Note: the PDK is modified. The flow below ran on IHP SG13G2 with a modified .lib file, in which the cells' delays, pin capacitances and power were randomly rescaled. The results are therefore not those of the original IHP SG13G2. The other PDK files (.lef, .gds, wire RC) are unchanged.

**src/rtl/program_loader_if.sv**
```systemverilog
// Byte-stream input and CPU instruction-write/control bundle for the program loader.
// The loader uses slave; the byte source and the CPU side use master.
interface program_loader_if;
  logic [7:0]  i_rx_data;
  logic        i_rx_valid;
  logic        i_load;
  logic [7:0]  o_instr_addr;
  logic [15:0] o_instr;
  logic        o_instr_we;
  logic        o_ON;
  logic        o_control_en;
  logic        o_cpu_rst;
  logic        o_busy;
  logic        o_err;

  modport master (
    output i_rx_data, i_rx_valid, i_load,
    input  o_instr_addr, o_instr, o_instr_we, o_ON, o_control_en, o_cpu_rst, o_busy, o_err
  );

  modport slave (
    input  i_rx_data, i_rx_valid, i_load,
    output o_instr_addr, o_instr, o_instr_we, o_ON, o_control_en, o_cpu_rst, o_busy, o_err
  );
endinterface

```
**src/rtl/program_loader.sv**
```systemverilog
// Frames, checksums and writes a boot image into CPU instruction memory, then releases the CPU.
// Word write strobe one cycle after its low byte; no backpressure, bytes are taken on every strobe.
module program_loader #(
  parameter int TIMEOUT  = 1000,
  parameter int TO_WIDTH = 20
) (
  input logic             i_clk,
  input logic             i_rst,
  program_loader_if.slave bus
);

  typedef enum logic [2:0] {
    S_IDLE, S_COUNT, S_HI, S_LO, S_CHK, S_RUN, S_ERR
  } state_t;

  localparam logic [7:0] SYNC = 8'hA5;

  state_t              state, state_nxt;
  logic [8:0]          remaining;
  logic [7:0]          addr;
  logic [7:0]          hi_byte;
  logic [7:0]          xor_acc;
  logic [TO_WIDTH-1:0] to_cnt;
  logic                busy_st;
  logic                byte_vld;
  logic                timeout_hit;
  logic [7:0]          instr_addr_q;
  logic [15:0]         instr_q;
  logic                instr_we_q;
  logic                err_q;

  assign busy_st     = (state == S_COUNT) || (state == S_HI) || (state == S_LO) || (state == S_CHK);
  // A load request wins over a coincident byte, which is then dropped.
  assign byte_vld    = bus.i_rx_valid && !bus.i_load;
  assign timeout_hit = busy_st && !bus.i_rx_valid && (to_cnt == TO_WIDTH'(TIMEOUT - 1));

  always_ff @(posedge i_clk or negedge i_rst) begin
    if (!i_rst) state <= S_IDLE;
    else        state <= state_nxt;
  end

  always_comb begin
    state_nxt = state;
    if (bus.i_load) begin
      state_nxt = S_IDLE;
    end else if (timeout_hit) begin
      state_nxt = S_ERR;
    end else if (bus.i_rx_valid) begin
      case (state)
        S_IDLE:  if (bus.i_rx_data == SYNC) state_nxt = S_COUNT;
        S_COUNT: state_nxt = S_HI;
        S_HI:    state_nxt = S_LO;
        S_LO:    state_nxt = (remaining == 9'd1) ? S_CHK : S_HI;
        S_CHK:   state_nxt = (bus.i_rx_data == xor_acc) ? S_RUN : S_ERR;
        default: state_nxt = state;
      endcase
    end
  end

  always_comb begin
    bus.o_ON         = (state == S_RUN);
    bus.o_control_en = (state == S_RUN);
    bus.o_cpu_rst    = (state != S_RUN);
    bus.o_busy       = busy_st;
    bus.o_err        = err_q;
    bus.o_instr_addr = instr_addr_q;
    bus.o_instr      = instr_q;
    bus.o_instr_we   = instr_we_q;
  end

  always_ff @(posedge i_clk or negedge i_rst) begin
    if (!i_rst) begin
      remaining    <= '0;
      addr         <= '0;
      hi_byte      <= '0;
      xor_acc      <= '0;
      to_cnt       <= '0;
      instr_addr_q <= '0;
      instr_q      <= '0;
      instr_we_q   <= 1'b0;
      err_q        <= 1'b0;
    end else begin
      instr_we_q <= 1'b0;

      if (!busy_st || bus.i_rx_valid || bus.i_load) to_cnt <= '0;
      else                                          to_cnt <= to_cnt + 1'b1;

      if (state_nxt == S_ERR)        err_q <= 1'b1;
      else if (state_nxt == S_COUNT) err_q <= 1'b0;

      if (byte_vld) begin
        case (state)
          S_COUNT: begin
            // A count of zero stands for a full 256-word image.
            remaining <= (bus.i_rx_data == 8'h00) ? 9'd256 : {1'b0, bus.i_rx_data};
            addr      <= '0;
            xor_acc   <= bus.i_rx_data;
          end
          S_HI: begin
            hi_byte <= bus.i_rx_data;
            xor_acc <= xor_acc ^ bus.i_rx_data;
          end
          S_LO: begin
            instr_q      <= {hi_byte, bus.i_rx_data};
            instr_addr_q <= addr;
            instr_we_q   <= 1'b1;
            xor_acc      <= xor_acc ^ bus.i_rx_data;
            addr         <= addr + 8'd1;
            remaining    <= remaining - 9'd1;
          end
          default: ;
        endcase
      end
    end
  end

endmodule

```
**src/flat_wrapper.sv**
```systemverilog
// flat-port wrapper written by rule: the top's interface ports become plain ports
module program_loader_flat 
#(
  parameter int TIMEOUT  = 1000,
  parameter int TO_WIDTH = 20
)
  (i_clk, i_rst, bus_i_rx_data, bus_i_rx_valid, bus_i_load, bus_o_instr_addr, bus_o_instr, bus_o_instr_we, bus_o_ON, bus_o_control_en, bus_o_cpu_rst, bus_o_busy, bus_o_err);
  program_loader_if bus_i ();
  input logic i_clk;
  input logic i_rst;
  input wire logic [$bits(bus_i.i_rx_data)-1:0] bus_i_rx_data;
  input wire logic [$bits(bus_i.i_rx_valid)-1:0] bus_i_rx_valid;
  input wire logic [$bits(bus_i.i_load)-1:0] bus_i_load;
  output wire logic [$bits(bus_i.o_instr_addr)-1:0] bus_o_instr_addr;
  output wire logic [$bits(bus_i.o_instr)-1:0] bus_o_instr;
  output wire logic [$bits(bus_i.o_instr_we)-1:0] bus_o_instr_we;
  output wire logic [$bits(bus_i.o_ON)-1:0] bus_o_ON;
  output wire logic [$bits(bus_i.o_control_en)-1:0] bus_o_control_en;
  output wire logic [$bits(bus_i.o_cpu_rst)-1:0] bus_o_cpu_rst;
  output wire logic [$bits(bus_i.o_busy)-1:0] bus_o_busy;
  output wire logic [$bits(bus_i.o_err)-1:0] bus_o_err;
  assign bus_i.i_rx_data = bus_i_rx_data;
  assign bus_i.i_rx_valid = bus_i_rx_valid;
  assign bus_i.i_load = bus_i_load;
  assign bus_o_instr_addr = bus_i.o_instr_addr;
  assign bus_o_instr = bus_i.o_instr;
  assign bus_o_instr_we = bus_i.o_instr_we;
  assign bus_o_ON = bus_i.o_ON;
  assign bus_o_control_en = bus_i.o_control_en;
  assign bus_o_cpu_rst = bus_i.o_cpu_rst;
  assign bus_o_busy = bus_i.o_busy;
  assign bus_o_err = bus_i.o_err;
  program_loader #(.TIMEOUT(TIMEOUT), .TO_WIDTH(TO_WIDTH)) u_core (.i_clk(i_clk), .i_rst(i_rst), .bus(bus_i));
endmodule
```
**config.mk**
```make
export PLATFORM = ihp-sg13g2
export DESIGN_NAME = program_loader_flat
export DESIGN_NICKNAME = d
export VERILOG_FILES = /design/src/rtl/program_loader_if.sv /design/src/rtl/program_loader.sv /design/src/flat_wrapper.sv
export SDC_FILE = /design/constraint.sdc
export NUM_CORES = 1
export LEC_CHECK = 0
export ABC_CLOCK_PERIOD_IN_PS = 3500
export BUFFER_PORTS_ARGS = -buffer_cell sg13g2_buf_2
export CAP_MARGIN = 10
export CORE_MARGIN = 24
export CORE_UTILIZATION = 50
export DETAILED_ROUTE_END_ITERATION = 10
export LIB_FILES = /design/modified/sg13g2_stdcell_typ_1p20V_25C.lib
export PLACE_DENSITY = 0.81
export SYNTH_ARGS = -nofsm -noshare
export SYNTH_HDL_FRONTEND = slang
export SYNTH_SLANG_ARGS = --single-unit
```
**constraint.sdc**
```tcl
create_clock -name i_clk -period 3.5 [get_ports i_clk]
set_input_delay 0.35 -clock i_clk [delete_from_list [all_inputs] [get_ports i_clk]]
set_output_delay 0.35 -clock i_clk [all_outputs]
set_load 0.005 [all_outputs]
```
**ihp-sg13g2_excerpts/config.mk**
```make
# Excerpt of ihp-sg13g2/config.mk
# The design's config.mk overrides what is set with ?=.
export DONT_USE_CELLS += \
sg13g2_lgcp_1 \
sg13g2_sighold \
sg13g2_slgcp_1 \
sg13g2_dfrbp_2
export CORE_MARGIN ?= 17.5
export PLACE_DENSITY ?= 0.65
export MIN_ROUTING_LAYER    ?= Metal2
export MAX_ROUTING_LAYER    ?= Metal5
```
**ihp-sg13g2_excerpts/tech.lef**
```lef
# Excerpt of ihp-sg13g2/lef/sg13g2_tech.lef
LAYER Metal2
  TYPE ROUTING ;
  DIRECTION VERTICAL ;
  PITCH 0.48 ;
  WIDTH 0.20 ;
END Metal2
LAYER Metal3
  TYPE ROUTING ;
  DIRECTION HORIZONTAL ;
  PITCH 0.42 ;
  WIDTH 0.20 ;
END Metal3
LAYER Metal4
  TYPE ROUTING ;
  DIRECTION VERTICAL ;
  PITCH 0.48 ;
  WIDTH 0.20 ;
END Metal4
LAYER Metal5
  TYPE ROUTING ;
  DIRECTION HORIZONTAL ;
  PITCH 0.42 ;
  WIDTH 0.20 ;
END Metal5
# Excerpt of ihp-sg13g2/lef/sg13g2_stdcell.lef
SITE CoreSite
  CLASS CORE ;
  SIZE 0.48 BY 3.78 ;
END CoreSite
```
**ihp-sg13g2_excerpts/setRC.tcl**
```tcl
# Excerpt of ihp-sg13g2/setRC.tcl
# Resistance in kohm and capacitance in pF, per um of wire. Final timing uses extracted values instead.
set_layer_rc -layer Metal2 -resistance 2.53519E-03 -capacitance 1.69121E-04
set_layer_rc -layer Metal3 -resistance 1.54329E-03 -capacitance 1.82832E-04
set_layer_rc -layer Metal4 -resistance 6.31424E-04 -capacitance 1.66454E-04
set_layer_rc -layer Metal5 -resistance 6.84051E-04 -capacitance 8.57431E-05
set_wire_rc -signal -resistance 2.07259E-03 -capacitance 1.73072E-04
set_wire_rc -clock -resistance 2.48603E-03 -capacitance 1.44812E-04
```
**ihp-sg13g2_excerpts/modified/cells.lib**
```liberty
/* Modified .lib (not the original IHP SG13G2 values) */
/* Excerpt of the modified library that the flow read. It holds, for a selection of cell families,
   the type with the most instances after synthesis of the first run. Some cells of the worst setup
   path after synthesis of the first run are included. Delay tables are given for some arcs of that
   path, cut to the rows and columns near its slews and loads. Of an arc's conditions, only those
   that set its delay on the path are kept. The other tables are samples, cut to their first index
   points. Everything else is left out. */
/* /design/modified/sg13g2_stdcell_typ_1p20V_25C.lib (modified) */
library (sg13g2_stdcell_typ_1p20V_25C) {
  delay_model : table_lookup;
  capacitive_load_unit (1,pf);
  leakage_power_unit : "1pW";
  time_unit : "1ns";
  voltage_unit : "1V";
  input_threshold_pct_fall : 50;
  input_threshold_pct_rise : 50;
  nom_voltage : 1.2;
  output_threshold_pct_fall : 50;
  output_threshold_pct_rise : 50;
  slew_lower_threshold_pct_fall : 20;
  slew_lower_threshold_pct_rise : 20;
  slew_upper_threshold_pct_fall : 80;
  slew_upper_threshold_pct_rise : 80;
  power_lut_template (POWER_7x7ds1) {
    variable_1 : input_transition_time;
    variable_2 : total_output_net_capacitance;
  }
  lu_table_template (TIMING_DELAY_7x7ds1) {
    variable_1 : input_net_transition;
    variable_2 : total_output_net_capacitance;
  }
  power_lut_template (passive_POWER_7x1ds1) {
    variable_1 : input_transition_time;
  }
  cell (sg13g2_a21oi_1) {
    area : 9.072;
    cell_leakage_power : 119.056;
    pin (Y) {
      direction : "output";
      function : "!((A1*A2)+B1)";
      timing () {
        related_pin : "A2";
        timing_sense : negative_unate;
        timing_type : combinational;
        cell_fall (TIMING_DELAY_7x7ds1) {
          index_1 ("0.0966, 0.174, 0.3294, 0.6408");
          index_2 ("0.001, 0.0234");
          values ( \
            "0.0841292, 0.203676", \
            "0.106089, 0.241191", \
            "0.136632, 0.303058", \
            "0.178167, 0.399995" \
          );
        }
      }
    }
    pin (A1) {
      direction : "input";
      capacitance : 0.00412907;
    }
    pin (A2) {
      direction : "input";
      capacitance : 0.0041778;
    }
    pin (B1) {
      direction : "input";
      capacitance : 0.00394326;
    }
  }
  cell (sg13g2_a221oi_1) {
    area : 14.5152;
    pin (Y) {
      direction : "output";
      function : "!((A1*A2)+(B1*B2)+C1)";
      timing () {
        related_pin : "A1";
        timing_sense : negative_unate;
        timing_type : combinational;
        when : "(A2 * !B1 * !B2 * !C1)";
        cell_fall (TIMING_DELAY_7x7ds1) {
          index_1 ("0.0186, 0.0966, 0.174");
          index_2 ("0.001, 0.0234");
          values ( \
            "0.059521, 0.175625", \
            "0.10142, 0.224487", \
            "0.129594, 0.269144" \
          );
        }
      }
    }
    pin (A1) {
      direction : "input";
      capacitance : 0.00406417;
    }
    pin (A2) {
      direction : "input";
      capacitance : 0.00411338;
    }
    pin (B1) {
      direction : "input";
      capacitance : 0.00400661;
    }
    pin (B2) {
      direction : "input";
      capacitance : 0.00413821;
    }
    pin (C1) {
      direction : "input";
      capacitance : 0.00391258;
    }
  }
  cell (sg13g2_and2_1) {
    area : 9.072;
    cell_leakage_power : 155.499;
    pin (X) {
      direction : "output";
      function : "(A*B)";
      timing () {
        related_pin : "A";
        timing_sense : positive_unate;
        timing_type : combinational;
        cell_rise (TIMING_DELAY_7x7ds1) {
          index_1 ("0.0186, 0.0966");
          index_2 ("0.001, 0.0234");
          values ( \
            "0.0769051, 0.156695", \
            "0.114245, 0.195164" \
          );
        }
      }
    }
    pin (A) {
      direction : "input";
      capacitance : 0.00284767;
    }
    pin (B) {
      direction : "input";
      capacitance : 0.00284045;
    }
  }
  cell (sg13g2_buf_1) {
    area : 7.2576;
    cell_leakage_power : 190.848;
    pin (X) {
      direction : "output";
      function : "A";
      timing () {
        related_pin : "A";
        timing_sense : positive_unate;
        timing_type : combinational;
        cell_rise (TIMING_DELAY_7x7ds1) {
          index_1 ("0.0186, 0.0966");
          index_2 ("0.001, 0.0234, 0.039");
          values ( \
            "0.0347906, 0.0807205, 0.111224", \
            "0.058082, 0.10446, 0.135012" \
          );
        }
      }
    }
    pin (A) {
      direction : "input";
      capacitance : 0.00271607;
    }
  }
  cell (sg13g2_dfrbpq_1) {
    area : 48.9888;
    cell_leakage_power : 1133.35;
    pin (Q) {
      direction : "output";
      function : "IQ";
      timing () {
        related_pin : "CLK";
        timing_sense : non_unate;
        timing_type : rising_edge;
        cell_rise (TIMING_DELAY_7x7ds1) {
          index_1 ("0.0186, 0.0966, 0.174");
          index_2 ("0.001, 0.0234, 0.039");
          values ( \
            "0.154749, 0.21934, 0.262223", \
            "0.191944, 0.257105, 0.300103", \
            "0.217356, 0.282398, 0.325384" \
          );
        }
      }
    }
    pin (CLK) {
      direction : "input";
      capacitance : 0.00282507;
      internal_power () {
        rise_power (passive_POWER_7x1ds1) {
          index_1 ("0.0186, 0.0966, 0.174");
          values ( \
            "0.00640714, 0.00618309, 0.0061984" \
          );
        }
      }
    }
    pin (D) {
      direction : "input";
      capacitance : 0.00144801;
    }
    pin (RESET_B) {
      direction : "input";
      capacitance : 0.00518839;
    }
    ff (IQ,IQN) {
      clear : "RESET_B'";
      clocked_on : "CLK";
      next_state : "D";
    }
  }
  cell (sg13g2_inv_1) {
    area : 5.4432;
    cell_leakage_power : 127.896;
    pin (Y) {
      direction : "output";
      function : "!(A)";
      timing () {
        related_pin : "A";
        timing_sense : negative_unate;
        timing_type : combinational;
        cell_rise (TIMING_DELAY_7x7ds1) {
          index_1 ("0.0186, 0.0966");
          index_2 ("0.001, 0.0234, 0.039");
          values ( \
            "0.0240607, 0.0993294, 0.14992", \
            "0.0466051, 0.149033, 0.20164" \
          );
        }
      }
    }
    pin (A) {
      direction : "input";
      capacitance : 0.00401443;
    }
  }
  cell (sg13g2_mux2_1) {
    area : 18.144;
    cell_leakage_power : 327.631;
    pin (X) {
      direction : "output";
      function : "(!S*A0)+(S*A1)";
      timing () {
        related_pin : "A0";
        timing_sense : positive_unate;
        timing_type : combinational;
        cell_rise (TIMING_DELAY_7x7ds1) {
          index_1 ("0.0186, 0.0966, 0.174");
          index_2 ("0.001, 0.0234");
          values ( \
            "0.0762072, 0.144328", \
            "0.110464, 0.178905", \
            "0.133775, 0.203078" \
          );
        }
      }
      internal_power () {
        related_pin : "S";
        rise_power (POWER_7x7ds1) {
          index_1 ("0.0186, 0.0966");
          index_2 ("0.001, 0.0234, 0.039");
          values ( \
            "0.00807833, 0.00841706, 0.00844153", \
            "0.00799703, 0.00831859, 0.00837057" \
          );
        }
      }
    }
    pin (A0) {
      direction : "input";
      capacitance : 0.00322544;
    }
    pin (A1) {
      direction : "input";
      capacitance : 0.00334615;
    }
    pin (S) {
      direction : "input";
      capacitance : 0.00585836;
    }
  }
  cell (sg13g2_nand2_1) {
    area : 7.2576;
    cell_leakage_power : 96.6823;
    pin (Y) {
      direction : "output";
      function : "!(A*B)";
      timing () {
        related_pin : "A";
        timing_sense : negative_unate;
        timing_type : combinational;
        cell_rise (TIMING_DELAY_7x7ds1) {
          index_1 ("0.0186, 0.0966");
          index_2 ("0.001, 0.0234, 0.039");
          values ( \
            "0.0222636, 0.0851231, 0.127494", \
            "0.0428315, 0.126923, 0.170805" \
          );
        }
      }
    }
    pin (A) {
      direction : "input";
      capacitance : 0.00285707;
    }
    pin (B) {
      direction : "input";
      capacitance : 0.00294834;
    }
  }
  cell (sg13g2_nor2_1) {
    area : 7.2576;
    cell_leakage_power : 151.75;
    pin (Y) {
      direction : "output";
      function : "!(A+B)";
    }
    pin (A) {
      direction : "input";
      capacitance : 0.0031319;
    }
    pin (B) {
      direction : "input";
      capacitance : 0.00300663;
    }
  }
  cell (sg13g2_nor4_1) {
    area : 10.8864;
    pin (Y) {
      direction : "output";
      function : "!(A+B+C+D)";
      timing () {
        related_pin : "A";
        timing_sense : negative_unate;
        timing_type : combinational;
        cell_rise (TIMING_DELAY_7x7ds1) {
          index_1 ("0.0186, 0.0966");
          index_2 ("0.001, 0.0234");
          values ( \
            "0.155266, 0.512687", \
            "0.189156, 0.547622" \
          );
        }
      }
    }
    pin (A) {
      direction : "input";
      capacitance : 0.00307635;
    }
    pin (B) {
      direction : "input";
      capacitance : 0.00309309;
    }
    pin (C) {
      direction : "input";
      capacitance : 0.0030615;
    }
    pin (D) {
      direction : "input";
      capacitance : 0.00291757;
    }
  }
  cell (sg13g2_nor4_2) {
    area : 21.7728;
    pin (Y) {
      direction : "output";
      function : "!(A+B+C+D)";
      timing () {
        related_pin : "B";
        timing_sense : negative_unate;
        timing_type : combinational;
        cell_rise (TIMING_DELAY_7x7ds1) {
          index_1 ("0.0966, 0.174, 0.3294");
          index_2 ("0.001, 0.0468, 0.078");
          values ( \
            "0.176574, 0.546597, 0.79434", \
            "0.198701, 0.57505, 0.823317", \
            "0.229187, 0.629005, 0.878609" \
          );
        }
      }
    }
    pin (A) {
      direction : "input";
      capacitance : 0.00593165;
    }
    pin (B) {
      direction : "input";
      capacitance : 0.00588867;
    }
    pin (C) {
      direction : "input";
      capacitance : 0.00584222;
    }
    pin (D) {
      direction : "input";
      capacitance : 0.00569999;
    }
  }
  cell (sg13g2_o21ai_1) {
    area : 9.072;
    cell_leakage_power : 164.632;
    pin (Y) {
      direction : "output";
      function : "!((A1+A2)*B1)";
      timing () {
        related_pin : "A1";
        timing_sense : negative_unate;
        timing_type : combinational;
        cell_rise (TIMING_DELAY_7x7ds1) {
          index_1 ("0.0186, 0.0966, 0.174");
          index_2 ("0.001, 0.0234");
          values ( \
            "0.0808782, 0.270589", \
            "0.115371, 0.309799", \
            "0.1378, 0.343356" \
          );
        }
      }
    }
    pin (A1) {
      direction : "input";
      capacitance : 0.00360756;
    }
    pin (A2) {
      direction : "input";
      capacitance : 0.00357444;
    }
    pin (B1) {
      direction : "input";
      capacitance : 0.0034343;
    }
  }
  cell (sg13g2_or4_1) {
    area : 14.5152;
    cell_leakage_power : 187.405;
    pin (X) {
      direction : "output";
      function : "(A+B+C+D)";
      timing () {
        related_pin : "A";
        timing_sense : positive_unate;
        timing_type : combinational;
        cell_rise (TIMING_DELAY_7x7ds1) {
          index_1 ("0.0186, 0.0966");
          index_2 ("0.001, 0.0234, 0.039");
          values ( \
            "0.0466095, 0.0946618, 0.125149", \
            "0.0763347, 0.124281, 0.154779" \
          );
        }
      }
    }
    pin (A) {
      direction : "input";
      capacitance : 0.00289839;
    }
    pin (B) {
      direction : "input";
      capacitance : 0.00279681;
    }
    pin (C) {
      direction : "input";
      capacitance : 0.00276012;
    }
    pin (D) {
      direction : "input";
      capacitance : 0.00266816;
    }
  }
  cell (sg13g2_xor2_1) {
    area : 14.5152;
    cell_leakage_power : 192.21;
    pin (X) {
      direction : "output";
      function : "(A^B)";
      timing () {
        related_pin : "A";
        timing_sense : positive_unate;
        timing_type : combinational;
        when : "!B";
        cell_fall (TIMING_DELAY_7x7ds1) {
          index_1 ("0.0186, 0.0966");
          index_2 ("0.001, 0.0234");
          values ( \
            "0.103435, 0.176044", \
            "0.137567, 0.211372" \
          );
        }
      }
      internal_power () {
        related_pin : "B";
        rise_power (POWER_7x7ds1) {
          index_1 ("0.0186, 0.0966");
          index_2 ("0.001, 0.0234, 0.039");
          values ( \
            "0.00437871, 0.00412071, 0.00398732", \
            "0.0039493, 0.00391509, 0.00382891" \
          );
        }
      }
    }
    pin (A) {
      direction : "input";
      capacitance : 0.00563036;
    }
    pin (B) {
      direction : "input";
      capacitance : 0.0050329;
    }
  }
}
```
(results with the modified .lib)
# Word-level counts from Yosys, hierarchy flattened
# Cells that the tools add are included.
[word_totals] reg_bits=82 out_inout_bits=30 wordCells=63
[op_classes] addsub=3 eq_ne=12 muxes=16 bitwise_logic=1 reduce_logical=21
[ops] operator="8-bit case mux with 2 select lines" n=2
[ops] operator="20-bit by 1-bit adder with 20-bit output (second input constant)" n=1
[ops] operator="20-bit by 10-bit == test with 1-bit output (second input constant)" n=1
[ops] operator="20-bit two-way mux" n=1
[ops] operator="9-bit case mux with 2 select lines" n=1
[ops] operator="3-bit two-way mux" n=5
[ops] operator="3-bit case mux with 5 select lines" n=1
[ops] operator="3-bit == test (second input constant)" n=3
[ops] operator="9-bit by 1-bit == test with 1-bit output (second input constant)" n=1
[ops] operator="9-bit two-way mux" n=1
[ops] operator="9-bit by 1-bit subtractor with 9-bit output (second input constant)" n=1
[ops] operator="8-bit by 1-bit adder with 8-bit output (second input constant)" n=1
[ops] operator="8-bit == test" n=1
[ops] operator="8-bit == test (second input constant)" n=1
[ops] operator="8-bit zero test" n=1
[ops] operator="2-bit AND reduction" n=4
[ops] operator="8-bit XOR" n=1
[ops] operator="3-bit by 1-bit == test with 1-bit output (second input constant)" n=2
[ops] operator="3-bit by 2-bit == test with 1-bit output (second input constant)" n=2
[ops] operator="2-bit nonzero test" n=3
[ops] operator="1-bit logical OR" n=5
[ops] operator="1-bit two-way mux" n=4
[ops] operator="1-bit logical AND" n=3
[ops] operator="1-bit zero test" n=3
[ops] operator="4 further kinds" n=4

# Depth between registers and ports, before layout
# Gate-level depths: netlist of the first run.
[logic_depth] depth_word=11 mapped_depth=7 ltp_nobuf=5

# Worst setup path after synthesis of the first run
# OpenSTA, ideal clock, no wires.
[synth_timing] path_kind="input port to flip-flop" from="input port bus_i_rx_data[7]" to="register u_core.err_q (netlist: u_core.bus.o_err)" arrival_time_ps=1198 required_time_ps=3357 path_slack_ps=2159 cell_stages=5 n_path_buf=0 path_cell_list="xor2_1 -> nor4_1 -> a21oi_1 -> nor4_2 -> a221oi_1"
[synth_via] elab_chain_cells=8 elab_cells_between_ends=12 classes_between="4 x eq/ne; 7 x mux; 1 x reduce/logical"
[synth_rtl] item="start, declared" line_no="flat_wrapper.sv:11" rtl="input wire logic [$bits(bus_i.i_rx_data)-1:0] bus_i_rx_data;"
[synth_rtl] item="8-bit == test, on equally long branches" line_no="program_loader.sv:54, program_loader.sv:50"
[synth_rtl] item="2-bit two-way mux / 3-bit two-way mux (equally long branches)" line_no="program_loader.sv:54, program_loader.sv:50"
[synth_rtl] item="3-bit case mux with 5 select lines *" line_no="program_loader.sv:49" rtl="case (state)"
[synth_rtl] item="3-bit two-way mux *" line_no="program_loader.sv:48" rtl="end else if (bus.i_rx_valid) begin"
[synth_rtl] item="3-bit two-way mux *" line_no="program_loader.sv:46" rtl="end else if (timeout_hit) begin"
[synth_rtl] item="3-bit two-way mux *" line_no="program_loader.sv:44" rtl="if (bus.i_load) begin"
[synth_rtl] item="via u_core.state_nxt[0]" line_no="program_loader.sv:18" rtl="state_t state, state_nxt;"
[synth_rtl] item="3-bit == test / 3-bit by 1-bit == test with 1-bit output (equally long branches)" line_no="program_loader.sv:88, program_loader.sv:89"
[synth_rtl] item="1-bit two-way mux / 2-bit nonzero test (equally long branches)"
[synth_rtl] item="end signal, assigned" line_no="program_loader.sv:81" rtl="err_q <= 1'b0;"
[synth_rtl] item="end signal, assigned" line_no="program_loader.sv:88" rtl="if (state_nxt == S_ERR) err_q <= 1'b1;"
[synth_rtl] item="end signal, assigned" line_no="program_loader.sv:89" rtl="else if (state_nxt == S_COUNT) err_q <= 1'b0;"
[synth_rtl] item="end, declared" line_no="program_loader.sv:30" rtl="logic err_q;"
# Mark *: on every way through the listed nets, which the timed path passes. The rest lies on a longest branch.
# A chain may end at the register's enable or synchronous reset.

# Final worst setup path of the first run
[layout_timing] from="register u_core.state[0]" to="register u_core.instr_q[2] (netlist: u_core.bus.o_instr[2])"
[layout_via] elab_chain_cells=2
[layout_rtl] item="start, declared" line_no="program_loader.sv:18"
[layout_rtl] item="start signal, assigned" line_no="program_loader.sv:39" rtl="else state <= state_nxt;"
[layout_rtl] item="3-bit by 2-bit == test with 1-bit output" line_no="program_loader.sv:92" rtl="case (state)"
[layout_rtl] item="2-bit AND reduction (no line)"
[layout_rtl] item="end signal, assigned" line_no="program_loader.sv:104" rtl="instr_q <= {hi_byte, bus.i_rx_data};"
[layout_rtl] item="end, declared" line_no="program_loader.sv:28" rtl="logic [15:0] instr_q;"
# No other way between the ends.

# The excerpt's cells in the synthesized netlist of the first run
[synth_cells_by_type] cell="dfrbpq_1" n=82 area_um2=4017.1
[synth_cells_by_type] cell="nor2_1" n=36 area_um2=261.3
[synth_cells_by_type] cell="xor2_1" n=35 area_um2=508.0
[synth_cells_by_type] cell="mux2_1" n=32 area_um2=580.6
[synth_cells_by_type] cell="nand2_1" n=31 area_um2=225.0
[synth_cells_by_type] cell="o21ai_1" n=17 area_um2=154.2
[synth_cells_by_type] cell="a21oi_1" n=12 area_um2=108.9
[synth_cells_by_type] cell="and2_1" n=11 area_um2=99.8
[synth_cells_by_type] cell="buf_1" n=11 area_um2=79.8
[synth_cells_by_type] cell="inv_1" n=11 area_um2=59.9
[synth_cells_by_type] cell="nor4_1" n=7 area_um2=76.2
[synth_cells_by_type] cell="a221oi_1" n=4 area_um2=58.1
[synth_cells_by_type] cell="nor4_2" n=3 area_um2=65.3
[synth_cells_by_type] cell="or4_1" n=3 area_um2=43.5
[synth_cells_by_type] cell="other types (16)" n=65 area_um2=705.7
[synth_cells_by_type] cell="all cells" n=360 area_um2=7043.3

# Slew, load and delay along the worst setup path after synthesis of the first run
# OpenSTA, ideal clock, no wires.
[synth_path_start] path_kind="input port to flip-flop" port_arrival_ns=0.3500
[synth_arcs] cell="xor2_1" pins="A -> X" edges="fall -> fall" input_transition_ns=0.0000 load_cap_pF=0.0031 arc_delay_ns=0.1021
[synth_arcs] cell="nor4_1" pins="A -> Y" edges="fall -> rise" input_transition_ns=0.0518 load_cap_pF=0.0042 arc_delay_ns=0.2214
[synth_arcs] cell="a21oi_1" pins="A2 -> Y" edges="rise -> fall" input_transition_ns=0.1820 load_cap_pF=0.0122 arc_delay_ns=0.1763
[synth_arcs] cell="nor4_2" pins="B -> Y" edges="fall -> rise" input_transition_ns=0.1323 load_cap_pF=0.0055 arc_delay_ns=0.2232
[synth_arcs] cell="a221oi_1" pins="A1 -> Y" edges="rise -> fall" input_transition_ns=0.1530 load_cap_pF=0.0015 arc_delay_ns=0.1247
[synth_path_end] arrival_time_ns=1.1977 required_time_ns=3.3569 path_slack_ns=2.1592

(results with the modified .lib)
==> results.yml, run 1 <==
cts:
  h-tree-depth: 4
  post-cts-setup-buffer-count: 0
  clkSinkCount: 82
  cts_tree: "done"
  cts_resized: 0
  cts_root_buf: "buf_4"
  cts_buffers: 17
  cts_buffer_depth: 2
  path_clk_slew_ns: 0.02
  holdBufCountCts: 0
  clkLatencyLatePin_ns: 0.24
drt:
  wl_per_cell_um: 26.5
  drc_errors: 0
  viasPerCell: 6.42
  drt_iter0_drc: 176
  drtAntennaViolNets: 0
  drt_first_pass_iters: 4
  vias: 2838
  totalWireLength_um: 11700
sta:
  period_minus_slack_ns: 1.71
  setup_violations: 0
  final_hold_viol_count: 0
  slew_headroom_pct: 81.8
  period_share_pct: 48.8
  skew_ns: 0.00571
  finalSetupTns_ns: 0
  grt_setup_unrepaired: "false"
  drv_fanout: 1
  slew_violations: 0
  tightest_slew_ns: 0.456
  clock.fmax_mhz: 585
pwr:
  powerDensity_nw_per_um2: 206
  p_sw_uw: 392
  seqPwrFrac_pct: 52.9
  pwr-share-comb_pct: 8.5
  power.share.clock_pct: 38.6
  ir_worst_vdd_mv: 5.83
  p_leak_nw: 666
  p_sw_share_pct: 23.9
  power.internal_mw: 1.25
yosys:
  synth_seq_cells: 82
  synth-warning-count: 1
  yosysUniqueCellTypes: 30
  synth_area_per_cell_um2: 19.6
  ys_seq_area_share_pct: 57.0
  syn-cell-area_um2: 7040
  yosys.area.top_type: "dfrbpq_1"
  netlist_instances: 360
  netlist.area_leader.share_pct: 57.0
  ys_top_cells_by_area: "dfrbpq_1, mux2_1, xor2_1"
  synth_fp_nets: 372
die:
  nWellTaps: 0
  fp.dieW_um: 167
  die_area_um2: 27800
  ios: 42
  design.core.area_um2: 13400
  die_height_um: 167
  row_count: 30
  start_util_pct: 52.4
global_route:
  grt_pass1_wl_um: 19300
  first_global_vias: 3039
  grt_start_max_net_pins: 17
  gr-usage-all-layers_pct: 5.96
  grt-ovfl-total: 0
  antenna_found_initial: 0
worst_setup_path:
  startpoint_type: "flop"
  cp_data_required_time_ns: 3.62
  crit_fanout: 8
  path_class: "reg -> reg"
  cp.arrival_ns: 1.83
  worstSetupEndpointType: "flop"
placement:
  dp_hpwl_um: 8680
  placed_area_um2: 7480
  place.gp.congestion: 0.479
  io_buffer_count: 41
hold_path:
  hold_path.class: "in -> reg"
layout:
  final_cell_mix: "dfrbpq_1, buf_2, nor2_1"
  design_area_um2: 8000
  post-route-util_pct: 59.5
  layout-drive-gt1-share_pct: 17.4
  fin_nets: 442
  area_growth_pct: 13.5
  num_antenna_cells: 0
  final_common_cell: "dfrbpq_1"
job:
  drv_cap: 0
run_status:
  violations: "max-fanout violations"
  status: "finished, violations left"
-- worst max-delay path: stages, from the launching register on --
cell and delay, ns:
dfrbpq_1 0.25, nor2b_1 0.35, nand3_1 0.48, buf_1 0.18
buf_1 0.16, mux2_1 0.17
-- registers in the layout, indices dropped and copies added, names as in the netlist --
register,cells
u_core.remaining,9
u_core.bus.o_err,1
u_core.bus.o_instr_we,1
u_core.xor_acc,8
u_core.state,3
u_core.to_cnt,20
u_core.addr,8
u_core.hi_byte,8
u_core.bus.o_instr,16
u_core.bus.o_instr_addr,8
-- power by group through the flow --
stage,clock [mW],sequential [mW],combinational (mW)
3_5_place_dp,0,0.873,0.138
4_1_cts,0.646,0.870,0.140
5_1_grt,0.687,0.878,0.158
6_report,0.635,0.870,0.140
3_3_place_gp,0,0.873,0.132
2_1_floorplan,0,0.860,0.0874
-- worst paths after layout --
| kind | endpoint | depth (start not counted) | slack, ns | startpoint |
|---|---|---|---|---|
| worst max-delay path | u_core.bus.o_instr[2] | 5 | 1.79 | u_core.state[0] |
| worst min-delay path | u_core.state[1] | 2 | 0.27 | bus_i_load |
| worst max register to register | u_core.bus.o_instr[2] | 5 | 1.79 | u_core.state[0] |
| worst min register to register | u_core.bus.o_instr[9] | 1 | 0.31 | u_core.hi_byte[1] |
| max in group asynchronous | u_core.bus.o_instr[15] | 4 | 2.69 | i_rst |
| min in group asynchronous | u_core.remaining[5] | 1 | 0.31 | i_rst |
-- Yosys cell counts (all sizes together) --
| cell type | count |
|---|---|
| nand4 | 9 |
| and2 | 11 |
| inv | 11 |
| nor2b | 7 |
| nor2 | 36 |
| a21oi | 12 |
| nand2b | 3 |
| and4 | 5 |
| xor2 | 35 |
| or4 | 3 |
| o21ai | 17 |
| mux2 | 32 |
| dfrbpq | 82 |
| nor4 | 10 |
| a22oi | 4 |
| and3 | 1 |
| nand3 | 13 |
| a221oi | 4 |
| xnor2 | 7 |
| nand3b | 2 |
| or3 | 2 |
| nand2 | 32 |
| buf | 13 |
| nor3 | 8 |
| or2 | 1 |
-- kinds of logic (layout without fill, tap and decap cells) --
logic type	after synthesis	count (layout)	share of synthesized area (%)
and+or+nand+nor	143	143	18.6
DFF	82	82	57.0
xor gates and xnor gates	42	42	8.66
AOI/OAI and AO/OA	37	37	5.18
muxes	32	32	8.24
buffers and inverters	24	106	2.32
-- layer usage --
| metal | part of all wire (%) | wire (um) | vias to the layer above | track usage, % |
|---|---|---|---|---|
| Metal1 | - | - | 1469 | - |
| Metal2 | 55 | 6440 | 1321 | 15.2 |
| Metal3 | 42 | 4970 | 46 | 9.09 |
| Metal4 | 2.4 | 282 | 2 | 0.270 |
| Metal5 | 0.034 | 4 | - | 0 |
-- layout make-up --
type / count / area (um2)
fill: 671 / 5450
clock buffer: 31 / 519
timing repair buffer: 64 / 539
inverter: 11 / 59.9
multi-input combinational: 254 / 2860
sequential: 82 / 4020
-- metrics by stage --
| step | total power [mW] | std cells | worst slack (ns) | hold WS, ns |
|---|---|---|---|---|
| after global routing | 1.72 | 442 | 1.65 | 0.263 |
| final | 1.64 | 442 | 1.79 | 0.270 |
| after floorplan | 0.947 | 360 | 2.16 | 0.285 |
| after global placement | 1.01 | 411 | 1.84 | 0.306 |
| after detailed placement | 1.01 | 411 | 1.73 | 0.305 |
| after CTS | 1.66 | 442 | 1.79 | 0.262 |
No activity file was read; power rests on OpenSTA's default activity.
==> run 2, diff against run 1 <==
Settings changed: ABC_CLOCK_PERIOD_IN_PS 3500 to 1660.
Clock period 3.5 ns to 1.66 ns, I/O delays scaled along.
(results with the modified .lib)
==> results.yml, run 2 (same netlist as run 1, synthesis figures left out) <==
drt:
  totalWireLength_um: 11900
  drtAntennaViolNets: 0
  drt_first_pass_iters: 4
  drc_errors: 0
  vias: 2869
  wl_per_cell_um: 26.4
  viasPerCell: 6.36
  drt_iter0_drc: 204
run_status:
  violations: "max-fanout violations"
  status: "finished, violations left"
pwr:
  p_leak_nw: 660
  ir_worst_vdd_mv: 4.77
  powerDensity_nw_per_um2: 432
  finalPower_mw: 3.49
placement:
  io_buffer_count: 41
  placedCellCount: 420
  placed_area_um2: 7550
  dp_hpwl_um: 8770
  place.gp.congestion: 0.479
hold_path:
  whs_endpoint: "u_core.state[1]"
  min-delay-start: "bus_i_load"
  hold_path.class: "in -> reg"
  worstHoldPathCells: 2
global_route:
  grt-ovfl-total: 0
  first_global_vias: 3053
  antenna_found_initial: 0
  gr-usage-all-layers_pct: 6.04
  grt_start_max_net_pins: 17
  grt_pass1_wl_um: 19700
layout:
  fin_cells: 451
  final_cell_mix: "dfrbpq_1, buf_2, nor2_1"
  n_fill_cell: 668
  area_growth_pct: 14.6
  final_common_cell: "dfrbpq_1"
  largest_reg_flops: 20
  fin_nets: 451
  multi_input_area_um2: 2860
  num_antenna_cells: 0
  layout-drive-gt1-share_pct: 17.7
  regMostFlops: "u_core.to_cnt"
  design_area_um2: 8070
  seqCellArea_um2: 4020
sta:
  finalSetupTns_ns: 0
  setup_violations: 0
  clock.fmax_mhz: 671
  slew_violations: 0
  drv_fanout: 1
  final_hold_viol_count: 0
  period_share_pct: 89.8
  tightest_slew_ns: 0.399
  slew_headroom_pct: 84.1
  period_minus_slack_ns: 1.49
  grt_setup_unrepaired: "false"
  skew_ns: 0.00671
worst_setup_path:
  r2r-start: "u_core.state[0]"
  startpoint_type: "flop"
  crit_chain: "nor2b_1, buf_1, nand3_1, buf_1, mux2_1"
  rr_worst_depth: 5
  crit_fanout: 7
  startpoint: "u_core.state[0]"
  rr_endpoint: "u_core.bus.o_instr_addr[0]"
  path_class: "reg -> reg"
  r2r_setup_slack_ns: 0.17
  cp_common_cell: "buf_1"
  slowest_delay_ns: 0.35
  slowest_stage: "nor2b_1"
  worstSetupEndpointType: "flop"
  cp.arrival_ns: 1.61
  cp_data_required_time_ns: 1.78
cts:
  cts_root_buf: "buf_4"
  cts_buffer_depth: 2
  holdBufCountCts: 0
  post-cts-setup-buffer-count: 0
  cts_resized: 0
  clkSinkCount: 82
  path_clk_slew_ns: 0.03
  cts_tree: "done"
  h-tree-depth: 4
  cts_buffers: 17
  clkLatencyLatePin_ns: 0.24
die:
  die_height_um: 167
  start_util_pct: 52.4
  ios: 42
  die_area_um2: 27800
  design.core.area_um2: 13400
  fp.dieW_um: 167
  nWellTaps: 0
  row_count: 30
job:
  drv_cap: 0
[run 2: changes by cell type in the layout (fill, tap and decap cells not counted), sizes merged]
cell	delta
buf	+9
[run 2: power by group]
part / internal, mW / switching [mW]
clock: 0.786 / 0.572
sequential: 1.73 / 0.105
combinational: 0.125 / 0.173
[run 2: worst max-delay path by stage]
stage                                      end  slack [ns]
floorplan                     u_core.bus.o_err        0.39
CTS                        u_core.remaining[8]        0.21
detailed placement            u_core.bus.o_err        0.18
global placement    u_core.bus.o_instr_addr[5]        0.27
global route                  u_core.bus.o_err        0.05
finish              u_core.bus.o_instr_addr[0]        0.17
[run 2: per-stage QoR]
step           hold slack (ns)  setup slack, ns  util (%)
3_5_place_dp             0.308            0.181      56.2
6_report                0.0822            0.169      60.0
3_3_place_gp             0.306            0.275      56.2
4_1_cts                 0.0711            0.205      60.0
5_1_grt                 0.0686           0.0506      60.0
2_1_floorplan            0.222            0.390         -
[run 2: area by class of cell]
type | instances | share of cell area, %
inverters | 11 | 0.742
repair buffers | 73 | 7.56
clock buffers | 31 | 6.43
multi-input cells | 254 | 35.5
flip-flops and latches | 82 | 49.8
[run 2: worst max-delay path, delay by kind of cell (launching register included)]
family	cells	cell delay, ns
flip-flops	1	0.25
multiplexers	1	0.16
buffers and inverters	2	0.28
AND/OR/NAND/NOR	2	0.69
[run 2: routing by layer]
| metal | global-route usage (%) | vias to the layer above | routed length [um] |
|---|---|---|---|
| Metal1 | - | 1481 | - |
| Metal2 | 15.8 | 1311 | 6400 |
| Metal3 | 9.02 | 77 | 5020 |
| Metal4 | 0.0954 | 0 | 480 |
| Metal5 | 0 | - | 0 |
==> run 3, diff against run 2 <==
Settings changed: ABC_CLOCK_PERIOD_IN_PS 1660 to unset, CORE_UTILIZATION 50 to 55, PLACE_DENSITY 0.81 to 0.87.
Clock period 1.66 ns to 1.7 ns, I/O delays scaled along.
(results with the modified .lib)
==> results.yml, run 3 (same netlist as run 1, synthesis figures left out) <==
layout:
  fin_cells: 451
  final_cell_mix: "dfrbpq_1, buf_2, nor2_1"
  seqCellArea_um2: 4020
  layout-drive-gt1-share_pct: 17.3
  n_fill_cell: 575
  post-route-util_pct: 65.2
  design_area_um2: 8070
  fin_nets: 451
  regMostFlops: "u_core.to_cnt"
  largest_reg_flops: 20
  num_antenna_cells: 0
  multi_input_area_um2: 2860
  final_common_cell: "dfrbpq_1"
  area_growth_pct: 14.5
sta:
  setup_violations: 0
  period_minus_slack_ns: 1.51
  final_hold_viol_count: 0
  slew_headroom_pct: 85.9
  skew_ns: 0.00685
  clock.fmax_mhz: 664
  tightest_slew_ns: 0.354
  finalSetupTns_ns: 0
  grt_setup_unrepaired: "false"
  worst_slack_ns: 0.193
  period_share_pct: 88.6
  drv_fanout: 1
  slew_violations: 0
  fin_hold_ws_ns: 0.0833
die:
  design.core.area_um2: 12400
  start_util_pct: 57.0
  die_area_um2: 26000
  row_count: 29
  nWellTaps: 0
  die_height_um: 161
  fp.dieW_um: 161
  ios: 42
placement:
  dp_hpwl_um: 9390
  placed_area_um2: 7550
  placedCellCount: 420
  place_ws_ns: 0.184
  place.gp.congestion: 0.498
  io_buffer_count: 41
worst_setup_path:
  slowest_delay_ns: 0.35
  path_class: "reg -> reg"
  slowest_stage: "nor2b_1"
  crit_family: "simple AND/OR/NAND/NOR gates"
  crit_fanout: 7
  worstSetupEndpointType: "flop"
  startpoint_type: "flop"
  crit_chain: "nor2b_1, and2_1, buf_1, nand3_1, o21ai_1, a22oi_1"
  cp_data_required_time_ns: 1.81
  crit_buf_inv: 1
  cp.arrival_ns: 1.62
global_route:
  grt_pass1_wl_um: 19800
  metal2_usage_pct: 18.1
  antenna_found_initial: 0
  first_global_vias: 2944
  grt-ovfl-total: 0
  grtUsagemetal4_pct: 0.365
  grt_util_metal3_pct: 9.56
  gr-usage-all-layers_pct: 6.75
  grt_start_max_net_pins: 17
  grt.busiest_layer: "Metal2"
drt:
  drc_errors: 0
  totalWireLength_um: 12400
  viasPerCell: 6.53
  drtAntennaViolNets: 0
  drt_iter0_drc: 185
  wl_per_cell_um: 27.5
  wl_metal2_um: 6800
  dr_wl_metal4_um: 629
  route.metal3.wl_um: 4960
  vias: 2946
  drt_first_pass_iters: 4
run_status:
  violations: "max-fanout violations"
  status: "finished, violations left"
cts:
  h-tree-depth: 4
  post-cts-setup-buffer-count: 0
  holdBufCountCts: 0
  cts_buffers: 17
  cts_resized: 0
  clkSinkCount: 82
  cts_buffer_depth: 2
  cts_tree: "done"
  clkLatencyLatePin_ns: 0.24
  cts_root_buf: "buf_4"
  path_clk_slew_ns: 0.02
pwr:
  ir_worst_vdd_mv: 5.56
  p_leak_nw: 548
  p_sw_uw: 814
  pwr-share-comb_pct: 8.6
  powerDensity_nw_per_um2: 420
  p_sw_share_pct: 24.0
  finalPower_mw: 3.39
  seqPwrFrac_pct: 53.1
  power.internal_mw: 2.58
  power.share.clock_pct: 38.3
job:
  drv_cap: 0
hold_path:
  hold_path.class: "in -> reg"
-- run 3: power by group through the flow --
stage / clock network [mW] / logic, mW / registers [mW]
after floorplan: 0 / 0.180 / 1.77
after global placement: 0 / 0.272 / 1.80
after detailed placement: 0 / 0.291 / 1.81
after CTS: 1.32 / 0.293 / 1.80
after global routing: 1.41 / 0.331 / 1.82
final: 1.30 / 0.293 / 1.80
-- run 3: per-layer routing --
| layer | part of all wire [%] | vias up |
|---|---|---|
| Metal1 | - | 1483 |
| Metal2 | 55 | 1354 |
| Metal3 | 40 | 105 |
| Metal4 | 5.1 | 4 |
| Metal5 | 0.15 | - |
-- run 3: path summary, 6_finish.rpt --
check                                                   to  cells past startpoint  slack [ns]                        from
max in group asynchronous                 u_core.to_cnt[7]                      4        1.11                       i_rst
worst max register to register         u_core.remaining[4]                      6        0.19             u_core.state[0]
min in group asynchronous           u_core.bus.o_instr[10]                      1        0.11                       i_rst
worst min-delay path                       u_core.state[1]                      2        0.08                  bus_i_load
worst max-delay path                   u_core.remaining[4]                      6        0.19             u_core.state[0]
worst min register to register  u_core.bus.o_instr_addr[2]                      1        0.31  u_core.bus.o_instr_addr[2]
-- run 3: layout make-up --
class / count / area share (%)
clock buffer: 31 / 6.43
multi-input combinational: 254 / 35.5
inverter: 11 / 0.742
sequential: 82 / 49.8
timing repair buffer: 73 / 7.51
